--- src/rtl/priority_arbiter_pkg.sv ---
// Shared definitions for the priority arbiter: arbitration modes and FSM states.
package priority_arbiter_pkg;

  localparam int MODE_FIXED = 0;
  localparam int MODE_RR    = 1;

  typedef enum logic [1:0] {
    IDLE  = 2'd0,
    GRANT = 2'd1,
    LOCK  = 2'd2
  } arb_state_e;

endpackage

--- src/rtl/priority_arbiter_prio_pick.sv ---
// Combinational winner search: highest index in fixed mode, or first set bit
// walking upward from start (with wrap) in round-robin mode.
module prio_pick
  import priority_arbiter_pkg::*;
#(
  parameter  int N  = 8,
  parameter  int RR = MODE_FIXED,
  localparam int W  = $clog2(N)
) (
  input  logic [N-1:0] req,
  input  logic [W-1:0] start,
  output logic         found,
  output logic [W-1:0] idx
);

  int p;

  always_comb begin
    found = 1'b0;
    idx   = '0;
    p     = 0;
    if (RR == MODE_RR) begin
      // Walk the search order backwards so the earliest candidate overwrites last.
      for (int i = N - 1; i >= 0; i--) begin
        p = int'(start) + i;
        if (p >= N) p = p - N;
        if (req[W'(p)]) begin
          found = 1'b1;
          idx   = W'(p);
        end
      end
    end else begin
      for (int i = 0; i < N; i++) begin
        if (req[W'(i)]) begin
          found = 1'b1;
          idx   = W'(i);
        end
      end
    end
  end

endmodule

--- src/rtl/priority_arbiter.sv ---
// Registered N-way priority arbiter (fixed or round-robin).
// Define PRIORITY_ARBITER_LOCK_EN to hold a grant while its requester stays asserted.
module priority_arbiter
  import priority_arbiter_pkg::*;
#(
  parameter  int N  = 8,
  parameter  int RR = MODE_FIXED,
  localparam int W  = $clog2(N)
) (
  input  logic         clk,
  input  logic         rst,
  input  logic [N-1:0] req,
  input  logic         en,
  output logic [N-1:0] gnt,
  output logic [W-1:0] gnt_idx,
  output logic         gnt_valid
);

  arb_state_e   state;
  logic [W-1:0] ptr;
  logic         found;
  logic [W-1:0] pick_idx;
  logic [W-1:0] ptr_nxt;

  prio_pick #(.N(N), .RR(RR)) u_pick (
    .req   (req),
    .start (ptr),
    .found (found),
    .idx   (pick_idx)
  );

  // Explicit wrap keeps the pointer in range for non-power-of-two N.
  assign ptr_nxt   = (pick_idx == W'(N - 1)) ? '0 : pick_idx + 1'b1;
  assign gnt_valid = (state != IDLE);

  always_ff @(posedge clk) begin
    if (rst) begin
      state   <= IDLE;
      ptr     <= '0;
      gnt     <= '0;
      gnt_idx <= '0;
    end else if (en) begin
`ifdef PRIORITY_ARBITER_LOCK_EN
      if (gnt_valid && req[gnt_idx]) begin
        state <= LOCK;
      end else
`endif
      if (found) begin
        state   <= GRANT;
        gnt     <= {{(N-1){1'b0}}, 1'b1} << pick_idx;
        gnt_idx <= pick_idx;
        if (RR == MODE_RR) ptr <= ptr_nxt;
      end else begin
        state   <= IDLE;
        gnt     <= '0;
        gnt_idx <= '0;
      end
    end
  end

endmodule

--- config.mk ---
export PLATFORM = ihp-sg13g2
export DESIGN_NAME = priority_arbiter
export DESIGN_NICKNAME = d
export VERILOG_FILES = /design/src/rtl/priority_arbiter_pkg.sv /design/src/rtl/priority_arbiter_prio_pick.sv /design/src/rtl/priority_arbiter.sv
export SDC_FILE = /design/constraint.sdc
export NUM_CORES = 1
export LEC_CHECK = 0
export ABC_AREA = 0
export ABC_CLOCK_PERIOD_IN_PS = 850
export BUFFER_PORTS_ARGS = -buffer_cell sg13g2_buf_2
export CAP_MARGIN = 20
export CELL_PAD_IN_SITES_DETAIL_PLACEMENT = 0
export CELL_PAD_IN_SITES_GLOBAL_PLACEMENT = 1
export CORE_AREA = 25 25 88 91
export DETAILED_ROUTE_END_ITERATION = 6
export DIE_AREA = 0 0 113 116
export HOLD_SLACK_MARGIN = 0.1
export PLACE_DENSITY_LB_ADDON = 0.1
export SYNTH_ARGS = -nofsm -noshare
export SYNTH_HDL_FRONTEND = slang
export SYNTH_HIERARCHICAL = 1
export SYNTH_SLANG_ARGS = --single-unit
--- constraint.sdc ---
create_clock -name clk -period 0.85 [get_ports clk]
set_input_delay 0.085 -clock clk [delete_from_list [all_inputs] [get_ports clk]]
set_output_delay 0.085 -clock clk [all_outputs]
set_load 0.01 [all_outputs]
Word level (Yosys, flattened, before mapping)
Cells that the tools add are included.
Operators by class
  shifts and indexed selects: 1
  multiplexer cells: 10
  reduce and logical (&&, ||, !) cells: 1
Operator list (count)
  8-bit two-way mux: 1
  1-bit by 3-bit left shift with 8-bit output (first input constant): 1
  1-bit two-way mux: 6
  2-bit two-way mux: 2
  3-bit two-way mux: 1
  2-bit nonzero test: 1
Storage, ports and cells
  word-level logic and storage cells: 15
  register bits after elaboration: 13

Depth between registers and ports, before layout
Gate-level depths: netlist of the first run.
  depth after elaboration: 5
  mapped depth: 5

Modules after synthesis
Netlist of the first run, hierarchy kept.
By module, submodules not included
  priority_arbiter: seq. area each 587.9 um^2, times used 1, cells an instance 56, area each 965.2 um^2
  prio_pick: seq. area each 0.0 um^2, times used 1, cells an instance 6, area each 54.4 um^2

Least setup slack after synthesis of the first run
No wires, ideal clock.
  path kind: in2reg
  from: input port req[2]
  to: register gnt[1]
  data required time: 726 ps
  slack: 69 ps
  cell stages on the path: 5
  arrival time: 656 ps
  cell sequence: or2_1 or3_1 nand3b_1 o21ai_1 nor2b_1
On the way
  elaborated cells between the ends (all ways): 6
  classes of those cells: 1 x shift; 5 x mux
RTL lines
  start, declared: RTL line priority_arbiter.sv:12  | input logic [N-1:0] req,
  1-bit two-way mux (2 in series): RTL line priority_arbiter_prio_pick.sv:34  | if (req[W'(i)]) begin
  via found: RTL line priority_arbiter.sv:21  | logic found;
  8-bit two-way mux: RTL line priority_arbiter.sv:48  | if (found) begin
  end signal, assigned: RTL line priority_arbiter.sv:50  | gnt <= {{(N-1){1'b0}}, 1'b1} << pick_idx;
  end, declared: RTL line priority_arbiter.sv:14  | output logic [N-1:0] gnt,
The timed path passes the listed nets, and every way through them passes these cells.
A chain may end at the register's enable or synchronous reset.

Worst setup path in the final report of the first run
  from: input port rst
  to: register gnt_idx[1]
RTL lines
  start, declared: RTL line priority_arbiter.sv:11  | input logic rst,
  end signal, assigned: RTL line priority_arbiter.sv:51  | gnt_idx <= pick_idx;
  end, declared: RTL line priority_arbiter.sv:15  | output logic [W-1:0] gnt_idx,
No word-level cell between the ends.

==> results of run 1 <==
## sequential cells by signal (all words and copies together), names as in the netlist
register  count
gnt           8
gnt_idx       3
state         1
## cell usage in the layout (no fill, tap or decap), drive strengths merged
master,n
tiehi,12
dfrbpq,12
nand3,2
dlygate4sd3,1
or2,1
nand3b,1
and3,1
o21ai,3
buf,28
or3,1
nor2b,3
nor2,3
a21oi,8
nand2,9
nand2b,9
a22oi,1
inv,2
a21o,1
tielo,1
## area by class of cell
type / instances / area share [%]
sequential: 12 / 43.8
multi-input combinational: 43 / 28.6
timing repair buffer: 26 / 17.7
tie: 13 / 7.03
clock buffer: 3 / 2.03
inverter: 2 / 0.811
## report_power, final
part / internal [mW] / switching [mW]
combinational: 0.0478 / 0.0512
clock: 0.0710 / 0.122
sequential: 0.779 / 0.00589
## per-stage QoR
step                power (mW)  utilization [%]  hold WS [ns]
detailed placement       0.899             32.4         0.254
finish                    1.08             33.5         0.198
global route              1.12             33.5         0.203
CTS                       1.10             33.5         0.189
floorplan                0.853                -         0.138
global placement         0.899             32.4         0.255
## metal layers
| layer | routed length [um] | track usage [%] | share of wire (%) | vias up |
|---|---|---|---|---|
| Metal1 | - | - | - | 272 |
| Metal2 | 1200 | 6.19 | 55 | 200 |
| Metal3 | 960 | 3.81 | 44 | 2 |
| Metal4 | 6 | 0 | 0.28 | 0 |
| Metal5 | 0 | 0 | 0 | - |
## worst min-delay path, cell delays in order
cell and delay (ns):
sg13g2_buf_2 0.07, sg13g2_nand2b_1 0.07, sg13g2_o21ai_1 0.04, sg13g2_nor2b_1 0.07
## what timing repair did
action,in CTS,in global routing
endpoints found under the setup margin,0,0
hold buffers,1,0
endpoints found under the hold margin,5,0
setup buffers,0,0
## how the worst min path moves through the flow
stage	slack, ns	endpoint	startpoint
3_5_place_dp	0.25	gnt[0]$_SDFFE_PP0P_	rst
3_3_place_gp	0.26	gnt[0]$_SDFFE_PP0P_	rst
2_1_floorplan	0.14	gnt[5]$_SDFFE_PP0P_	rst
6_report	0.20	gnt[1]$_SDFFE_PP0P_	en
4_1_cts	0.19	gnt[1]$_SDFFE_PP0P_	en
5_1_grt	0.20	gnt[1]$_SDFFE_PP0P_	en
==> results.py, run 1 <==
metrics = {
    "run_status": {
        "status": "complete, no violations",
    },
    "critical_path": {
        "crit_cells": 4,
        "r2r-start": "gnt[2]$_SDFFE_PP0P_",
        "critical-path-max-stage-delay_ns": 0.36,
        "r2r_setup_slack_ns": 0.32,
        "cp_top_family": "buffers and inverters",
        "timing.critical_path.cells": "dlygate4sd3_1 > buf_2 > buf_1 > a21oi_1",
        "timing.critical_path.arrival_ns": 0.78,
        "worst_path_buffer_plus_inverter_count": 3,
        "timing.critical_path.to_type": "register",
        "r2r.worst_path.cells": 3,
        "worst_path_max_delay_cell": "sg13g2_dlygate4sd3_1",
        "critPathCapture": "gnt_idx[1]$_SDFFE_PP0P_",
        "setup.worst_path.start_class": "input pin",
        "worst_setup_path_startpoint": "rst",
        "timing_worst_setup_path_type": "input pin to register",
        "worst_ep_required_time_ns": 0.90,
        "critical_path.reg2reg.endpoint": "gnt[2]$_SDFFE_PP0P_",
        "worstPathMaxFanout": 7,
    },
    "sta": {
        "fmax_achieved_mhz": 1370,
        "finalHoldViolations": 0,
        "tightestPinTransition_ns": 0.143,
        "layout_worst_path_cycle_share_pct": 85.9,
        "timing.final.max_slew_violations": 0,
        "max_fanout_violation_count": 0,
        "count_of_endpoints_failing_setup_in_the_final_report": 0,
        "skew_ns": 0,
        "max_slew_margin_pct": 94.3,
        "fin_crit_ns": 0.730,
        "grt_setup_unrepaired": "false",
        "totalNegativeSetupSlack_ns": 0,
        "final_critical_path_setup_slack_ns": 0.120,
    },
    "floorplanning": {
        "boundaryPins": 23,
        "fp.dieArea_um2": 13100,
        "effective_utilization_at_floorplan_pct": 25.2,
        "design.core.area_um2": 4010,
        "die_x_um": 113,
        "die_height_um": 116,
        "rows": 17,
        "floorplan.tapcells": 0,
    },
    "min_path": {
        "hold-path-cell-count": 4,
        "hold_path.class": "input pin to register",
    },
    "global_route": {
        "grt_start_max_net_pins": 8,
        "global_route_wire_length_before_repair_mm": 3.33,
        "grt_usage_pct": 2.44,
        "grt_pass1_vias": 530,
        "grt_antenna_before_repair": 0,
        "overflow_left_after_global_routing": 0,
    },
    "final_layout": {
        "postLayoutCellArea_um2": 1340,
        "total_area_of_multi_input_combinational_cells_um2": 385,
        "nFillCells": 283,
        "drive_above_1_share_pct": 22.2,
        "layout.nets": 112,
        "register_area_um2": 588,
        "instances_no_fill": 99,
        "layout-area-overhead-vs-synth_pct": 32.6,
        "n_antenna_cell": 0,
    },
    "clock_tree": {
        "cts_tree": "done",
        "clk_pin_slew_ns": 0.07,
        "cts_buf_count": 3,
        "cts_max_path_bufs": 2,
        "later_pin_clock_latency_in_the_skew_report_ns": 0.17,
        "cts_root_buffer": "sg13g2_buf_2",
        "htree_levels": 1,
        "numClockSinks": 12,
        "cts.repair.resized": 0,
    },
    "synth": {
        "yosysWarningCount": 4,
        "postSynthCellCount": 61,
        "synth_area_per_cell_um2": 16.6,
        "total_standard_cell_area_after_synthesis_um2": 1010,
    },
    "detailed_routing": {
        "avgViaCountPerCell": 4.79,
        "drtAntennaViolNets": 0,
        "drt_iter0_drc": 11,
        "vias": 474,
        "post-route-drc-count": 0,
        "wl_per_cell_um": 21.9,
        "drt_pass1_iterations": 4,
        "detail_route.wirelength_mm": 2.17,
    },
    "placement": {
        "place.port_buffers": 18,
        "placed_area_um2": 1300,
        "place.gp.congestion": 0.473,
        "place_hpwl_mm": 1.77,
        "place_ws_ns": 0.0436,
        "placed_cells_incl_taps": 95,
    },
    "pwr": {
        "static-leakage-power_nw": 168,
        "power-per-cell-area_nw_per_um2": 803,
        "irDropWorstVdd_mv": 2.70,
    },
    "job": {
        "max_cap_viol_count": 0,
    },
}
Power figures use the tool's default switching activity.
==> run 2: changes to the inputs <==
--- a/config.mk
+++ b/config.mk
@@ -6,7 +6,7 @@
 export NUM_CORES = 1
 export LEC_CHECK = 0
 export ABC_AREA = 0
-export ABC_CLOCK_PERIOD_IN_PS = 850
+export ABC_CLOCK_PERIOD_IN_PS = 800
 export BUFFER_PORTS_ARGS = -buffer_cell sg13g2_buf_2
 export CAP_MARGIN = 20
 export CELL_PAD_IN_SITES_DETAIL_PLACEMENT = 0
==> constraint.sdc (replaced) <==
create_clock -name clk -period 0.8 [get_ports clk]
set_input_delay 0.08 -clock clk [delete_from_list [all_inputs] [get_ports clk]]
set_output_delay 0.08 -clock clk [all_outputs]
set_load 0.01 [all_outputs]
==> run 2 against run 1 <==
Via count is 1.3% higher. Largest cell class unchanged. Register-to-register slack lost 0.05 ns. Design area up 2.3%. Count of clock-buffer cells in the layout stayed put. Clock power increased by 4%. Global-route usage is 0.063 points lower. Combinational power is 11% higher. Non-clock buffer count grew 4. Sequential share of layout area down 0.98 points. First-iteration DRC count increased by 45%.
==> results.py, run 2 (same netlist as run 1, synthesis figures left out) <==
metrics = {
    "run_status": {
        "status": "complete, no violations",
    },
    "floorplanning": {
        "floorplan.tapcells": 0,
        "effective_utilization_at_floorplan_pct": 25.2,
        "fp.dieArea_um2": 13100,
        "die_height_um": 116,
        "rows": 17,
        "boundaryPins": 23,
        "design.core.area_um2": 4010,
        "die_x_um": 113,
    },
    "pwr": {
        "seqPwrFrac_pct": 72.9,
        "clkPwrFrac_pct": 17.5,
        "netSwitchingFraction_pct": 16.2,
        "irDropWorstVdd_mv": 2.76,
        "static-leakage-power_nw": 168,
        "switching_power_mw": 0.186,
        "internal_power_mw": 0.959,
        "power-per-cell-area_nw_per_um2": 834,
        "power.combinational.fraction_pct": 9.6,
    },
    "sta": {
        "fin_crit_ns": 0.705,
        "totalNegativeSetupSlack_ns": 0,
        "count_of_endpoints_failing_setup_in_the_final_report": 0,
        "fmax_achieved_mhz": 1420,
        "skew_ns": 0,
        "layout_worst_path_cycle_share_pct": 88.2,
        "max_slew_margin_pct": 95.9,
        "tightestPinTransition_ns": 0.104,
        "grt_setup_unrepaired": "false",
        "smallest_hold_slack_ns": 0.158,
        "final_critical_path_setup_slack_ns": 0.0946,
        "max_fanout_violation_count": 0,
        "timing.final.max_slew_violations": 0,
        "finalHoldViolations": 0,
    },
    "detailed_routing": {
        "vias": 480,
        "drt_iter0_drc": 16,
        "route.metal4.wl_um": 22,
        "detail_route.wirelength_mm": 2.08,
        "metal2_length_mm": 1.12,
        "drtAntennaViolNets": 0,
        "wl_per_cell_um": 20.2,
        "avgViaCountPerCell": 4.66,
        "post-route-drc-count": 0,
        "routed-wl-metal3_um": 939,
        "drt_pass1_iterations": 2,
    },
    "critical_path": {
        "timing.critical_path.to_type": "register",
        "timing_worst_setup_path_type": "input pin to register",
        "worstPathMaxFanout": 7,
        "worst_ep_required_time_ns": 0.85,
        "timing.critical_path.arrival_ns": 0.76,
        "setup.worst_path.start_class": "input pin",
    },
    "final_layout": {
        "largest_register_ffs": 8,
        "layout.cells.most_common": "sg13g2_buf_2",
        "drive_above_1_share_pct": 22.3,
        "layout.core_utilization_pct": 34.3,
        "most_frequent_cells_in_the_layout": "22 x sg13g2_buf_2, 12 x sg13g2_dfrbpq_1, 12 x sg13g2_tiehi",
        "n_antenna_cell": 0,
        "layout.nets": 116,
        "largest-register": "gnt",
        "biggestRegsByFlops": "gnt: 8 flops, gnt_idx: 3 flops, state: 1 flops",
        "layout-area-overhead-vs-synth_pct": 35.7,
    },
    "clock_tree": {
        "cts_hold_repair.buffers": 1,
        "later_pin_clock_latency_in_the_skew_report_ns": 0.17,
        "cts_buf_count": 3,
        "numClockSinks": 12,
        "clk_pin_slew_ns": 0.07,
        "cts_root_buffer": "sg13g2_buf_2",
        "htree_levels": 1,
        "cts_max_path_bufs": 2,
        "cts.repair.resized": 0,
        "cts_setup_buffers": 0,
        "cts_tree": "done",
    },
    "global_route": {
        "global_route_wire_length_before_repair_mm": 3.23,
        "overflow_left_after_global_routing": 0,
        "grt_pass1_vias": 523,
        "grt_antenna_before_repair": 0,
        "grt_usage_pct": 2.38,
        "grt_start_max_net_pins": 8,
    },
    "placement": {
        "place_ws_ns": -0.0197,
        "place.port_buffers": 18,
        "place.gp.congestion": 0.474,
        "place_hpwl_mm": 1.71,
    },
    "job": {
        "max_cap_viol_count": 0,
    },
    "min_path": {
        "hold_path.class": "input pin to register",
    },
}
[run 2: cell types whose count changed in the layout (fill, tap and decap cells not counted), sizes merged]
cell,before,now
buf,28,32
[run 2: per-layer routing]
metal	GRT usage, %	part of all wire, %	vias up
Metal5	0	0	-
Metal3	3.89	45	4
Metal2	5.80	54	197
Metal1	-	-	279
Metal4	0	1.1	0
[run 2: path summary, 6_finish.rpt]
check	start	to	slack (ns)	cells after the start
max reg2reg	gnt[3]$_SDFFE_PP0P_	gnt[3]$_SDFFE_PP0P_	0.27	3
min reg2reg	gnt[5]$_SDFFE_PP0P_	gnt[5]$_SDFFE_PP0P_	0.30	2
max	rst	gnt_idx[1]$_SDFFE_PP0P_	0.09	4
min	en	gnt[0]$_SDFFE_PP0P_	0.16	4
[run 2: stage by stage]
step                power (mW)  instances  cell area (um^2)
floorplan                0.906         72              1090
global placement         0.960         99              1330
detailed placement       0.960         99              1330
CTS                       1.16        103              1370
global route              1.19        103              1370
finish                    1.15        103              1370
[run 2: area by class of cell]
type	instances	area [um^2]
clock buffer	3	27.2
fill	274	2640
inverter	2	10.9
multi-input combinational	43	385
sequential	12	588
tie	13	94.3
timing repair buffer	30	269
[run 2: critical path: stages]
cell and delay, ns:
sg13g2_dlygate4sd3_1 0.36, sg13g2_buf_2 0.11, sg13g2_buf_1 0.13, sg13g2_a21oi_1 0.08
[run 2: power by group through the flow]
stage	logic (mW)	registers, mW	clock network [mW]
after CTS	0.112	0.833	0.216
after detailed placement	0.109	0.851	0
after global placement	0.109	0.851	0
after floorplan	0.0511	0.855	0
after global routing	0.124	0.833	0.235
final	0.110	0.835	0.200
==> run 3: changes to the inputs <==
--- a/config.mk
+++ b/config.mk
@@ -5,7 +5,7 @@
 export SDC_FILE = /design/constraint.sdc
 export NUM_CORES = 1
 export LEC_CHECK = 0
-export ABC_AREA = 0
+export ABC_AREA = 1
 export ABC_CLOCK_PERIOD_IN_PS = 800
 export BUFFER_PORTS_ARGS = -buffer_cell sg13g2_buf_2
 export CAP_MARGIN = 20
==> run 3 against run 2 <==
Critical path depth did not move. Cell count did not move. Synthesized cell count rose by 15%. Combinational power fell by 10%. Sequential share of layout area rose by 1.3 points. Non-clock buffer count fell by 8. Largest power group unchanged. Critical path type unchanged. Sequential cell count did not move.
==> results.py, run 3 <==
metrics = {
    "sta": {
        "timing.final.max_slew_violations": 0,
        "fmax_achieved_mhz": 1390,
        "fin_crit_ns": 0.721,
        "grt_setup_unrepaired": "false",
        "max_slew_margin_pct": 94.7,
        "tightestPinTransition_ns": 0.133,
        "skew_ns": 0,
        "layout_worst_path_cycle_share_pct": 90.1,
        "max_fanout_violation_count": 0,
        "totalNegativeSetupSlack_ns": 0,
        "finalHoldViolations": 0,
        "count_of_endpoints_failing_setup_in_the_final_report": 0,
        "final_critical_path_setup_slack_ns": 0.0790,
    },
    "final_layout": {
        "layout.nets": 116,
        "biggestRegsByFlops": "gnt: 8 flops, gnt_idx: 3 flops, state: 1 flops",
        "largest-register": "gnt",
        "layout.core_utilization_pct": 33.3,
        "drive_above_1_share_pct": 26.2,
        "largest_register_ffs": 8,
        "n_antenna_cell": 0,
        "layout-area-overhead-vs-synth_pct": 25.4,
        "layout.cells.most_common": "sg13g2_nand2_1",
        "most_frequent_cells_in_the_layout": "24 x sg13g2_nand2_1, 21 x sg13g2_buf_2, 12 x sg13g2_a21oi_1, 12 x sg13g2_dfrbpq_1, 12 x sg13g2_tiehi",
    },
    "detailed_routing": {
        "post-route-drc-count": 0,
        "drt_iter0_drc": 21,
        "wl_per_cell_um": 19.4,
        "routed-wl-metal3_um": 991,
        "avgViaCountPerCell": 4.61,
        "metal2_length_um": 985,
        "drt_pass1_iterations": 2,
        "vias": 475,
        "drtAntennaViolNets": 0,
        "detail_route.wirelength_mm": 2.00,
        "route.metal4.wl_um": 21,
    },
    "critical_path": {
        "r2r.worst_path.cells": 2,
        "worstPathMaxFanout": 7,
        "timing.critical_path.to_type": "register",
        "r2r-start": "gnt[5]$_SDFFE_PP0P_",
        "critical-path-max-stage-delay_ns": 0.36,
        "critical_path.reg2reg.endpoint": "gnt[5]$_SDFFE_PP0P_",
        "worst_path_buffer_plus_inverter_count": 3,
        "r2r_setup_slack_ns": 0.33,
        "timing.critical_path.cells": "dlygate4sd3_1 > buf_2 > buf_1 > a21oi_1",
        "worst_ep_required_time_ns": 0.85,
        "timing.critical_path.arrival_ns": 0.77,
        "worst_path_max_delay_cell": "sg13g2_dlygate4sd3_1",
        "setup.worst_path.start_class": "input pin",
        "timing_worst_setup_path_type": "input pin to register",
        "cp_top_family": "buffers and inverters",
    },
    "clock_tree": {
        "htree_levels": 1,
        "clk_pin_slew_ns": 0.07,
        "cts_max_path_bufs": 2,
        "cts.repair.resized": 0,
        "cts_setup_buffers": 0,
        "cts_buf_count": 3,
        "cts_root_buffer": "sg13g2_buf_2",
        "numClockSinks": 12,
        "later_pin_clock_latency_in_the_skew_report_ns": 0.17,
        "cts_hold_repair.buffers": 1,
        "cts_tree": "done",
    },
    "floorplanning": {
        "die_height_um": 116,
        "effective_utilization_at_floorplan_pct": 26.5,
        "floorplan.tapcells": 0,
        "boundaryPins": 23,
        "die_x_um": 113,
        "design.core.area_um2": 4010,
        "fp.dieArea_um2": 13100,
        "rows": 17,
    },
    "placement": {
        "place.port_buffers": 18,
        "place_hpwl_mm": 1.63,
        "place_ws_ns": 0.0825,
        "place.gp.congestion": 0.505,
    },
    "synth": {
        "postSynthCellCount": 70,
        "total_standard_cell_area_after_synthesis_um2": 1060,
        "yosysWarningCount": 4,
        "synth_area_per_cell_um2": 15.2,
    },
    "global_route": {
        "grt_start_max_net_pins": 8,
        "metal4_track_demand_over_resource_in_global_routing_pct": 0,
        "grt_pass1_vias": 507,
        "routing_layer_with_the_top_usage_in_global_route": "Metal2",
        "grt_usage_pct": 2.26,
        "grt_antenna_before_repair": 0,
        "groute.layer.metal2.usage_pct": 4.92,
        "overflow_left_after_global_routing": 0,
        "global_route_wire_length_before_repair_mm": 3.02,
        "gr-usage-metal3_pct": 4.17,
    },
    "min_path": {
        "hold_path.class": "input pin to register",
        "hold-path-cell-count": 3,
        "timing.hold.worst.start": "en",
        "min_delay_worst_endpoint": "state[0]$_SDFFE_PP0P_",
    },
    "pwr": {
        "static-leakage-power_nw": 169,
        "irDropWorstVdd_mv": 2.36,
        "power-per-cell-area_nw_per_um2": 849,
    },
    "job": {
        "max_cap_viol_count": 0,
    },
    "run_status": {
        "status": "complete, no violations",
    },
}
-- run 3: cell count changes in the layout (fill, tap and decap cells not counted), sizes merged, moves of 2 or more --
cell	delta
o21ai	-3
inv	+5
a21oi	+4
nand3	-2
nand2	+17
nand2b	-9
buf	-8
-- run 3: tightest hold or removal path, stage by stage --
cell and delay (ns):
sg13g2_buf_2 0.07, sg13g2_nand2_2 0.06, sg13g2_a21oi_1 0.07
-- run 3: cell type report --
class	count	area, um^2
Fill cell	282	2680
Sequential cell	12	588
Multi-Input combinational cell	46	385
Timing Repair Buffer	22	201
Tie cell	13	94.3
Inverter	7	38.1
Clock buffer	3	27.2
-- run 3: per-layer routing --
| layer | share of wire (%) | vias to the layer above |
|---|---|---|
| Metal1 | - | 277 |
| Metal2 | 49 | 192 |
| Metal3 | 50 | 6 |
| Metal4 | 1.1 | 0 |
| Metal5 | 0 | - |
-- run 3: worst max path at each step --
stage | start | endpoint | slack [ns] | depth (start not counted)
6_report | rst | gnt[5]$_SDFFE_PP0P_ | 0.08 | 4
5_1_grt | rst | gnt_idx[1]$_SDFFE_PP0P_ | 0.05 | 4
4_1_cts | rst | state[0]$_SDFFE_PP0P_ | 0.08 | 4
3_5_place_dp | req[2] | gnt[1]$_SDFFE_PP0P_ | 0.08 | 7
3_3_place_gp | req[2] | gnt[1]$_SDFFE_PP0P_ | 0.08 | 7
2_1_floorplan | req[2] | gnt[1]$_SDFFE_PP0P_ | 0.23 | 6
-- run 3: where the power goes --
part	switching (mW)	internal [mW]
Combinational	0.0573	0.0416
Clock	0.124	0.0753
Sequential	0.00577	0.829
-- run 3: through the flow --
step / hold WS, ns / total power [mW] / cells / instance area, um^2
after floorplan: 0.133 / 0.911 / 81 / 1140
after global placement: 0.259 / 0.948 / 99 / 1290
after detailed placement: 0.255 / 0.948 / 99 / 1290
after CTS: 0.126 / 1.15 / 103 / 1330
after global routing: 0.122 / 1.18 / 103 / 1330
final: 0.131 / 1.13 / 103 / 1330
